[config.mk]
export PLATFORM = ihp-sg13g2
export DESIGN_NAME = arb_mux
export DESIGN_NICKNAME = d
export VERILOG_FILES = /design/src/rtl/mux_pkg.sv /design/src/rtl/rr_arbiter.sv /design/src/rtl/arb_mux.sv
export SDC_FILE = /design/constraint.sdc
export NUM_CORES = 1
export LEC_CHECK = 0
export BUFFER_PORTS_ARGS = -buffer_cell sg13g2_buf_2
export CAP_MARGIN = 20
export CORE_MARGIN = 20
export CORE_UTILIZATION = 25
export DETAILED_ROUTE_END_ITERATION = 6
export GPL_TIMING_DRIVEN = 1
export RECOVER_POWER = 25
export REMOVE_ABC_BUFFERS = 1
export SYNTH_ARGS = -nofsm -noshare
export SYNTH_HDL_FRONTEND = slang
export SYNTH_HIERARCHICAL = 1
export SYNTH_SLANG_ARGS = --single-unit
[constraint.sdc]
create_clock -name clk -period 2.3 [get_ports clk]
set_clock_uncertainty 0.15 [all_clocks]
set_input_delay 0.46 -clock clk [delete_from_list [all_inputs] [get_ports clk]]
set_output_delay 0.46 -clock clk [all_outputs]
set_load 0.03 [all_outputs]
[src/rtl/mux_pkg.sv]
// mux_pkg: shared index helpers and arbiter state type for arb_mux.
package mux_pkg;
  localparam int MAX_CH_BITS = 4;
  function automatic int ch_bits(input int n);
    return (n > 1) ? $clog2(n) : 1;
  endfunction
  function automatic logic [MAX_CH_BITS-1:0] wrap_inc(input logic [MAX_CH_BITS-1:0] idx, input int n);
    return (int'(idx) + 1 >= n) ? '0 : idx + MAX_CH_BITS'(1);
  endfunction
  typedef struct packed {
    logic [MAX_CH_BITS-1:0] rr_ptr;
    logic                   locked;
    logic [MAX_CH_BITS-1:0] lock_ch;
  } arb_state_t;
endpackage

[src/rtl/rr_arbiter.sv]
// rr_arbiter: combinational round-robin grant starting at rr_ptr, optionally pinned to lock_ch.
module rr_arbiter
  import mux_pkg::*;
#(
  parameter  int NUM_CH  = 4,
  localparam int CH_BITS = ch_bits(NUM_CH)
) (
  input  logic [NUM_CH-1:0]      req,
  input  logic [MAX_CH_BITS-1:0] rr_ptr,
  input  logic                   lock,
  input  logic [MAX_CH_BITS-1:0] lock_ch,
  output logic [NUM_CH-1:0]      grant,
  output logic [CH_BITS-1:0]     grant_idx
);
  logic [NUM_CH-1:0]   w_req;
  logic [2*NUM_CH-1:0] w_rot;
  logic [MAX_CH_BITS:0] w_s;
  assign w_req = lock ? (req & (NUM_CH'(1) << lock_ch)) : req;
  assign w_rot = {w_req, w_req} >> rr_ptr;
  // scan from the far end so the nearest requester in search order wins
  always_comb begin
    grant = '0;
    grant_idx = '0;
    w_s = '0;
    for (int k = NUM_CH - 1; k >= 0; k--) begin
      if (w_rot[k]) begin
        w_s = {1'b0, rr_ptr} + (MAX_CH_BITS+1)'(k);
        w_s = (w_s >= (MAX_CH_BITS+1)'(NUM_CH)) ? w_s - (MAX_CH_BITS+1)'(NUM_CH) : w_s;
        grant = NUM_CH'(1) << w_s;
        grant_idx = CH_BITS'(w_s);
      end
    end
  end
endmodule

[src/rtl/arb_mux.sv]
// arb_mux: N-channel round-robin arbitrating mux with registered output stage.
// Define ARB_MUX_LOCK_EN to add in_last/out_last and hold the grant for a whole burst.
module arb_mux
  import mux_pkg::*;
#(
  parameter  int NUM_CH    = 4,
  parameter  int DATA_BITS = 8,
  localparam int CH_BITS   = ch_bits(NUM_CH)
) (
  input  logic                              clk,
  input  logic                              reset_n,
  input  logic [NUM_CH-1:0]                 in_valid,
  output logic [NUM_CH-1:0]                 in_ready,
  input  logic [NUM_CH-1:0][DATA_BITS-1:0]  in_data,
`ifdef ARB_MUX_LOCK_EN
  input  logic [NUM_CH-1:0]                 in_last,
  output logic                              out_last,
`endif
  output logic                              out_valid,
  input  logic                              out_ready,
  output logic [DATA_BITS-1:0]              out_data,
  output logic [CH_BITS-1:0]                out_ch
);
  arb_state_t           r_st;
  logic                 r_out_valid;
  logic [DATA_BITS-1:0] r_out_data;
  logic [CH_BITS-1:0]   r_out_ch;
  logic [NUM_CH-1:0]    w_grant;
  logic [CH_BITS-1:0]   w_g;
  logic                 w_load_ok;
  logic                 w_acc;
  rr_arbiter #(.NUM_CH(NUM_CH)) u_arb (
    .req       (in_valid),
    .rr_ptr    (r_st.rr_ptr),
    .lock      (r_st.locked),
    .lock_ch   (r_st.lock_ch),
    .grant     (w_grant),
    .grant_idx (w_g)
  );
  assign w_load_ok = !r_out_valid || out_ready;
  assign in_ready  = w_grant & {NUM_CH{w_load_ok}};
  assign w_acc     = |(in_valid & in_ready);
  assign out_valid = r_out_valid;
  assign out_data  = r_out_data;
  assign out_ch    = r_out_ch;
`ifdef ARB_MUX_LOCK_EN
  logic r_out_last;
  assign out_last = r_out_last;
`endif
  always_ff @(posedge clk or negedge reset_n) begin
    if (!reset_n) begin
      r_st        <= '0;
      r_out_valid <= 1'b0;
      r_out_data  <= '0;
      r_out_ch    <= '0;
`ifdef ARB_MUX_LOCK_EN
      r_out_last  <= 1'b0;
`endif
    end else if (w_acc) begin
      r_out_valid <= 1'b1;
      r_out_data  <= in_data[w_g];
      r_out_ch    <= w_g;
`ifdef ARB_MUX_LOCK_EN
      r_out_last  <= in_last[w_g];
      r_st.locked <= !in_last[w_g];
      r_st.lock_ch <= MAX_CH_BITS'(w_g);
      if (in_last[w_g]) r_st.rr_ptr <= wrap_inc(MAX_CH_BITS'(w_g), NUM_CH);
`else
      r_st.rr_ptr <= wrap_inc(MAX_CH_BITS'(w_g), NUM_CH);
`endif
    end else if (out_ready) begin
      r_out_valid <= 1'b0;
    end
  end
endmodule

==> qor.csv, run 1 <==
metric,value,unit
outcome,completed,
PwrDens,403.2,mW/mm^2
"commonest non-fill, non-tap cell in the layout",buf_2,
first-pass GRT wire length,9000,um
drc violations,0,
GPL Wtd Cong,0.4659,
Well Taps,0,
Clock Path Buffers,2,
clock latency on the worst-skew pair,0.17,ns
grt ovf,0,
CTS tree,done,
critical path peak fanout,7,
top-area cell type share of the netlist area,0.2622,
Buffers on Ports,53,
# IOs,54,
"Distinct cells, synth",34,
Synth area leader,dfrbpq_1,
"Core Util, Final",0.3397,
finished layout cell area,0.003159,sq mm
Synth Warn #,4,
HPWL Detailed,5133,um
"Slew Viols, Final",0,
Tightest Pin Transition,0.2891,ns
Tot GR Track Use,0.04043,
min Tclk post-route,2.139,ns
RSZ-0062 raised after global routing,no,
clk sinks,13,
Arrival @ worst endpoint,1.53,ns
WL Metal2,3559,um
worst vdd ir,2070,uV
worst hold margin,0.1701,ns
Mean Syn Cell Area,15.18,sq um
"Seq/Total Area, Yosys",0.2622,
Leakage,392.6,nW
Max-slew headroom,0.8847,
vias per cell,5.590,
Initial DRT Pass Iterations,4,
share of cells above drive strength 1,0.2691,
worst hold path class,flop to flop,
pins over their fanout limit,0,
initial DRC count,69,
post-route ant nets,0,
Compound-Gate Fraction of Synth Area,0.1448,
final setup vio count,0,
initial antenna violation count,0,
predominant post-synthesis flop cell,dfrbpq_1,
Root Driver,buf_4,
DR top layer,Metal4,
Fmax,467.4,MHz
drt total wl,5934,um
DIE AREA,0.01920,sq mm
wire length on Metal4,113,um
largest family of logic cells by synthesized area,simple AND/OR/NAND/NOR gates,
Site Rows,25,
mux share of post-synthesis cell area,0.2397,
cell count after synthesis,160,
Metal3 wire length,2261,um
Die X,138.6,um
Vias,1392,
Post-CTS Setup Inserts,0,
"Hold-fix buffers, CTS",0,
Nets,289,
initial core utilization,0.2613,
height of the die,138.6,um
area post-placement,0.003112,sq mm
vias in the first global route,1425,
Critical Path Sink Type,output port,
largest net degree at the start of global routing,11,
ANT cells,0,
synth top area cells,"dfrbpq_1 (26%), mux4_1 (13%), mux2_1 (9.0%), nand2_1 (4.2%), a221oi_1 (3.6%)",
period utilization,0.9302,
post_cts resized,0,
simple-gate portion of the synthesized area,0.2741,
area added between synthesis and finish,30.02,%
CP required,1.69,ns
Wirelength per Cell,23.83,um
max cap viols,0,
Fin. Hold Viols,0,
"commonest non-fill, non-tap cells in the layout","buf_2 (54), tielo (28), nand2_1 (14)",
Setup Crit Path Kind,flop to output port,
synthesis-stage register bit count,13,
XOR/XNOR share of the synthesized area,0.005975,
critical path startpoint category,flop,
Num CTS Buffers,3,
Syn Std Cell Area,0.002429,sq mm
clk slew on worst S/H paths,0.05,ns
Core ar.,0.009299,sq mm
H-tree depth,1,
-- worst paths after layout --
check                            start     endpoint  slack, ns  depth (start not counted)
max in group asynchronous      reset_n    out_valid       1.26                          2
hold / removal             out_data[7]  out_data[7]       0.17                          1
setup reg to reg               r_st[5]  out_data[4]       0.24                         11
min in group asynchronous      reset_n  out_data[3]       0.44                          1
hold reg to reg            out_data[7]  out_data[7]       0.17                          1
setup / recovery               r_st[5]  in_ready[1]       0.16                         10
-- cell type report --
class                   count  area [sq um]
multi-input cells         129          1615
fillers                   649          6140
flip-flops and latches     13         636.9
clock buffers               3         43.55
clock inverters             1         5.443
repair buffers             68         615.1
inverters                   7         39.92
tie cells                  28         203.2
-- kinds of logic (layout without fill, tap and decap cells) --
family,after synthesis,count (layout)
muxes,23,23
AOI/OAI and AO/OA,32,32
xor gates and xnor gates,1,1
and+or+nand+nor,73,73
other,1,28
buffers and inverters,17,79
DFF,13,13
-- cell usage after synthesis, types with 2 or more instances --
cell and n:
mux2_2 3, buf_2 2, nor3_1 8, mux2_1 12, nor4_1 3, and2_1 8
nand3_1 7, a22oi_1 5, buf_8 2, a21o_1 4, dfrbpq_1 13, nand2_1 14
buf_1 3, a21oi_1 8, or4_1 3, nand2b_1 9, o21ai_1 8, nor2_1 10
or2_1 2, buf_4 2, mux4_1 8, a221oi_1 6, inv_1 6, nor2b_1 3
nand3b_1 2
-- metal layers --
metal   track usage  vias up
Metal1            -      754
Metal2       0.1118      620
Metal3      0.05689       18
Metal4            0        0
Metal5            0        -
-- power breakdown --
part,internal [mW],switching (mW)
sequential,0.451,0.0454
clock,0.0493,0.0434
combinational,0.350,0.334
total,0.850,0.423
-- worst max-delay path, stage by stage (launching register included) --
cell and delay [ns]:
dfrbpq_1 0.24, buf_2 0.14, nand3b_1 0.06, a21oi_1 0.03
a21o_1 0.10, a221oi_1 0.13, nor2b_1 0.16, nor2b_1 0.15
a21o_1 0.13, and2_1 0.09, buf_2 0.11
-- per-stage QoR --
stage | power (mW) | setup TNS [ns] | instances | worst slack, ns
final | 1.274 | 0 | 249 | 0.1606
after global routing | 1.335 | 0 | 249 | 0.06322
after CTS | 1.279 | 0 | 249 | 0.1674
after detailed placement | 1.186 | 0 | 245 | 0.08696
after global placement | 1.184 | 0 | 245 | 0.1030
after floorplan | 0.9772 | -0.1213 | 177 | -0.03185
-- state kept, by name (all words and copies together), names as in the netlist --
name	flops
out_data	8
r_st	2
out_valid	1
out_ch	2
Note: power is estimated with default switching activity, not from simulation.
==> inputs of run 2 (changes only) <==
--- a/config.mk
+++ b/config.mk
@@ -11,7 +11,7 @@
 export CORE_UTILIZATION = 25
 export DETAILED_ROUTE_END_ITERATION = 6
 export GPL_TIMING_DRIVEN = 1
-export RECOVER_POWER = 25
+export RECOVER_POWER = 100
 export REMOVE_ABC_BUFFERS = 1
 export SYNTH_ARGS = -nofsm -noshare
 export SYNTH_HDL_FRONTEND = slang
==> constraint.sdc (replaced) <==
create_clock -name clk -period 2.74 [get_ports clk]
set_clock_uncertainty 0.15 [all_clocks]
set_input_delay 0.548 -clock clk [delete_from_list [all_inputs] [get_ports clk]]
set_output_delay 0.548 -clock clk [all_outputs]
set_load 0.03 [all_outputs]
==> qor.csv, run 2 (synthesis results as in run 1) <==
metric,value,unit
Hold Path Sink,out_ch[0],
"Hold-fix buffers, CTS",0,
max FFs per register,8,
fill cell count,646,
Initial DRT Pass Iterations,4,
CTS tree,done,
vias in the first global route,1414,
period utilization,0.8771,
wire length on Metal4,192,um
H-tree depth,1,
Nets,285,
Wirelength per Cell,25.12,um
Arrival @ worst endpoint,2.31,ns
Num CTS Buffers,3,
clock latency on the worst-skew pair,0.17,ns
Max-slew headroom,0.8453,
min Tclk post-route,2.403,ns
initial antenna violation count,0,
Hold Path Depth,1,
final setup vio count,0,
drt total wl,6154,um
PwrDens,338.3,mW/mm^2
outcome,completed,
# IOs,54,
worst vdd ir,2246,uV
Die X,138.6,um
Post-CTS Setup Inserts,0,
HPWL Detailed,5361,um
grt ovf,0,
reg-to-reg critical path endpoint,out_data[3],
post_cts resized,0,
Critical Path Sink Type,flop,
R2R Setup Slk,0.34,ns
RR Startpoint,r_st[5],
CP required,2.65,ns
"commonest non-fill, non-tap cells in the layout","buf_2 (37), tielo (28), buf_1 (27)",
share of cells above drive strength 1,0.1959,
Leakage,396.3,nW
Buffers on Ports,53,
Setup Crit Path Kind,flop to flop,
first-pass GRT wire length,9360,um
Min-Delay Startpoint,out_ch[0],
WL Metal2,3822,um
Fin. Hold Viols,0,
r2r worst-path depth,11,
clk slew on worst S/H paths,0.05,ns
max cap viols,0,
Vias,1448,
pins over their fanout limit,0,
"commonest non-fill, non-tap cell in the layout",buf_2,
Metal3 wire length,2139,um
Core ar.,0.009299,sq mm
vias per cell,5.910,
"Slew Viols, Final",0,
Site Rows,25,
Fmax,416.1,MHz
Well Taps,0,
Tightest Pin Transition,0.3880,ns
critical path peak fanout,8,
worst hold path class,flop to flop,
clk sinks,13,
height of the die,138.6,um
initial core utilization,0.2613,
critical path startpoint category,flop,
drc violations,0,
RSZ-0062 raised after global routing,no,
"Core Util, Final",0.3307,
Non-Filler Instances,245,
post-route ant nets,0,
Tot GR Track Use,0.04241,
initial DRC count,92,
GPL Wtd Cong,0.4620,
worst hold margin,0.1718,ns
DIE AREA,0.01920,sq mm
Root Driver,buf_4,
Clock Path Buffers,2,
ANT cells,0,
Setup TNS,0,ns
dpl cells,241,
largest net degree at the start of global routing,11,
area added between synthesis and finish,26.59,%
-- run 2: cell count changes in the layout (fill, tap and decap cells not counted) --
cell	previous run	this run
buf_4	4	3
buf_2	54	37
buf_1	12	27
buf_8	1	0
-- run 2: area by class of cell --
class | instances | area (sq um) | share of cell area
Inverter | 7 | 39.92 | 0.01298
Sequential cell | 13 | 636.9 | 0.2071
Clock inverter | 1 | 5.443 | 0.001770
Multi-Input combinational cell | 129 | 1615 | 0.5251
Tie cell | 28 | 203.2 | 0.06608
Clock buffer | 3 | 43.55 | 0.01416
Timing Repair Buffer | 64 | 531.6 | 0.1729
-- run 2: through the flow --
| stage | setup slack [ns] | cell area (sq um) | power (mW) |
|---|---|---|---|
| 2_1_floorplan | 0.3202 | 2495 | 0.8203 |
| 3_3_place_gp | 0.4008 | 3057 | 0.9727 |
| 3_5_place_dp | 0.3479 | 3057 | 0.9836 |
| 4_1_cts | 0.4072 | 3106 | 1.061 |
| 5_1_grt | 0.1920 | 3075 | 1.096 |
| 6_report | 0.3366 | 3075 | 1.040 |
-- run 2: power by group --
part           internal, mW  switching, mW
clock                0.0414         0.0371
combinational         0.263          0.281
sequential            0.378         0.0391
total                 0.683          0.357
-- run 2: worst max-delay path: stages (launching register included) --
cell and delay, ns:
dfrbpq_1 0.27, buf_1 0.21, nor2b_1 0.18, nand2_1 0.08
a21oi_1 0.09, nor4_1 0.06, or4_1 0.19, mux2_1 0.12
o21ai_1 0.11, buf_1 0.38, mux4_1 0.33, mux2_2 0.14
-- run 2: worst max path at each step --
stage | end | cells after the start | startpoint | slack (ns)
after floorplan | out_data[3] | 8 | in_valid[0] | 0.32
final | out_data[3] | 11 | r_st[5] | 0.34
after detailed placement | out_data[3] | 11 | in_valid[0] | 0.35
after global placement | out_data[2] | 10 | in_valid[3] | 0.40
after global routing | out_data[3] | 11 | r_st[5] | 0.19
after CTS | in_ready[3] | 10 | r_st[5] | 0.41
-- run 2: per-layer routing --
| metal | track usage | up-vias | share of wire |
|---|---|---|---|
| Metal2 | 0.1237 | 660 | 0.62 |
| Metal1 | - | 746 | - |
| Metal4 | 0 | 0 | 0.031 |
| Metal5 | 0 | - | 0 |
| Metal3 | 0.05489 | 42 | 0.35 |
==> inputs of run 3 (changes only) <==
--- a/config.mk
+++ b/config.mk
@@ -5,11 +5,11 @@
 export SDC_FILE = /design/constraint.sdc
 export NUM_CORES = 1
 export LEC_CHECK = 0
-export BUFFER_PORTS_ARGS = -buffer_cell sg13g2_buf_2
 export CAP_MARGIN = 20
 export CORE_MARGIN = 20
 export CORE_UTILIZATION = 25
 export DETAILED_ROUTE_END_ITERATION = 6
+export DONT_BUFFER_PORTS = 1
 export GPL_TIMING_DRIVEN = 1
 export RECOVER_POWER = 100
 export REMOVE_ABC_BUFFERS = 1
==> qor.csv, run 3 (synthesis results as in run 1) <==
metric,value,unit
Clock Path Buffers,2,
R2R Setup Slk,0.38,ns
"Power, Total",973.2,uW
"commonest non-fill, non-tap cell in the layout",tielo,
vias in the first global route,1180,
CTS tree,done,
"Hold-fix buffers, CTS",0,
Setup TNS,0,ns
"Slew Viols, Final",0,
initial antenna violation count,0,
r2r worst-path depth,12,
Fin. Hold Viols,0,
Vias,1195,
max FFs per register,8,
Die X,138.6,um
worst hold margin,0.2009,ns
drt total wl,5376,um
Buffers on Ports,0,
min Tclk post-route,2.363,ns
Nets,230,
ANT cells,0,
GPL Wtd Cong,0.4658,
crit path from,r_st[5],
first-pass GRT wire length,8071,um
share of cells above drive strength 1,0.05263,
final setup margin,0.3767,ns
reg-to-reg critical path endpoint,out_data[3],
drc violations,0,
# IOs,54,
Clk pwr share,0.082,
clock latency on the worst-skew pair,0.17,ns
worst vdd ir,1775,uV
Switching Share,0.3362,
RR Startpoint,r_st[5],
Well Taps,0,
post_cts resized,0,
max cap viols,0,
PwrDens,373.2,mW/mm^2
Num CTS Buffers,3,
sw power,327.2,uW
area added between synthesis and finish,7.319,%
critical path peak fanout,8,
Cell Int Power,645.6,uW
Tot GR Track Use,0.03678,
pre-CTS setup slack,0.4156,ns
Fmax,423.1,MHz
Sequential Power Share,0.511,
Core ar.,0.009299,sq mm
worst hold path class,flop to flop,
Tightest Pin Transition,0.3791,ns
"commonest non-fill, non-tap cells in the layout","tielo (28), nand2_1 (14), dfrbpq_1 (13)",
HPWL Detailed,4657,um
Wirelength per Cell,28.29,um
Root Driver,buf_4,
Comb pwr share,0.407,
fill cell count,646,
clk slew on worst S/H paths,0.05,ns
pins over their fanout limit,0,
Site Rows,25,
RSZ-0062 raised after global routing,no,
Setup Crit Path Kind,flop to flop,
outcome,completed,
Leakage,423.9,nW
Post-CTS Setup Inserts,0,
initial core utilization,0.2613,
Arrival @ worst endpoint,2.27,ns
CP required,2.65,ns
H-tree depth,1,
crit path to,out_data[3],
critical path startpoint category,flop,
DIE AREA,0.01920,sq mm
vias per cell,6.289,
grt ovf,0,
final setup vio count,0,
Max-slew headroom,0.8488,
period utilization,0.8625,
initial DRC count,61,
post-route ant nets,0,
Critical Path Sink Type,flop,
height of the die,138.6,um
clk sinks,13,
Initial DRT Pass Iterations,4,
largest net degree at the start of global routing,14,
run 3: cell count changes in the layout (fill, tap and decap cells not counted):
cell	before	now
inv_2	1	0
buf_2	37	0
inv_1	7	8
buf_1	27	9
run 3: area by class of cell:
type | count | area [sq um] | share of cell area
tie cells | 28 | 203.2 | 0.07794
clock buffers | 3 | 43.55 | 0.01670
inverters | 7 | 38.10 | 0.01461
clock inverters | 1 | 5.443 | 0.002088
flip-flops and latches | 13 | 636.9 | 0.2443
multi-input cells | 129 | 1615 | 0.6193
repair buffers | 9 | 65.32 | 0.02505
run 3: power by group through the flow:
| stage | Sequential [mW] | Clock (mW) | Combinational [mW] |
|---|---|---|---|
| after global routing | 0.509 | 0.0898 | 0.429 |
| after floorplan | 0.492 | 0 | 0.329 |
| after CTS | 0.504 | 0.0814 | 0.401 |
| after detailed placement | 0.506 | 0 | 0.400 |
| final | 0.497 | 0.0799 | 0.396 |
| after global placement | 0.506 | 0 | 0.398 |
run 3: critical path, stage by stage, from the launching register on:
cell and delay [ns]:
dfrbpq_1 0.26, buf_1 0.20, inv_1 0.09, nand2_1 0.08, nand2b_1 0.13, a221oi_1 0.11, nor2b_1 0.10, nor2b_1 0.15
a21o_1 0.13, a22oi_1 0.09, a22oi_1 0.28, buf_1 0.26, mux2_2 0.22
run 3: how the worst min path moves through the flow:
| stage | start | end | cells past startpoint | slack (ns) |
|---|---|---|---|---|
| finish | r_st[6] | r_st[6] | 1 | 0.20 |
| global route | r_st[6] | r_st[6] | 1 | 0.22 |
| CTS | r_st[6] | r_st[6] | 1 | 0.21 |
| detailed placement | r_st[6] | r_st[6] | 1 | 0.19 |
| global placement | r_st[6] | r_st[6] | 1 | 0.18 |
| floorplan | out_ch[0] | out_ch[0] | 1 | 0.24 |
run 3: per-stage QoR:
stage | instances | area, sq um | utilization
after global routing | 190 | 2607 | 0.2804
final | 190 | 2607 | 0.2804
after floorplan | 177 | 2495 | -
after CTS | 190 | 2627 | 0.2825
after global placement | 186 | 2578 | 0.2773
after detailed placement | 186 | 2578 | 0.2773
run 3: layer usage:
layer | wire length [um] | part of all wire | vias to the layer above | GRT usage
Metal1 | - | - | 635 | -
Metal2 | 3295 | 0.61 | 531 | 0.1063
Metal3 | 1958 | 0.36 | 29 | 0.04832
Metal4 | 123 | 0.023 | 0 | 0
Metal5 | 0 | 0 | - | 0
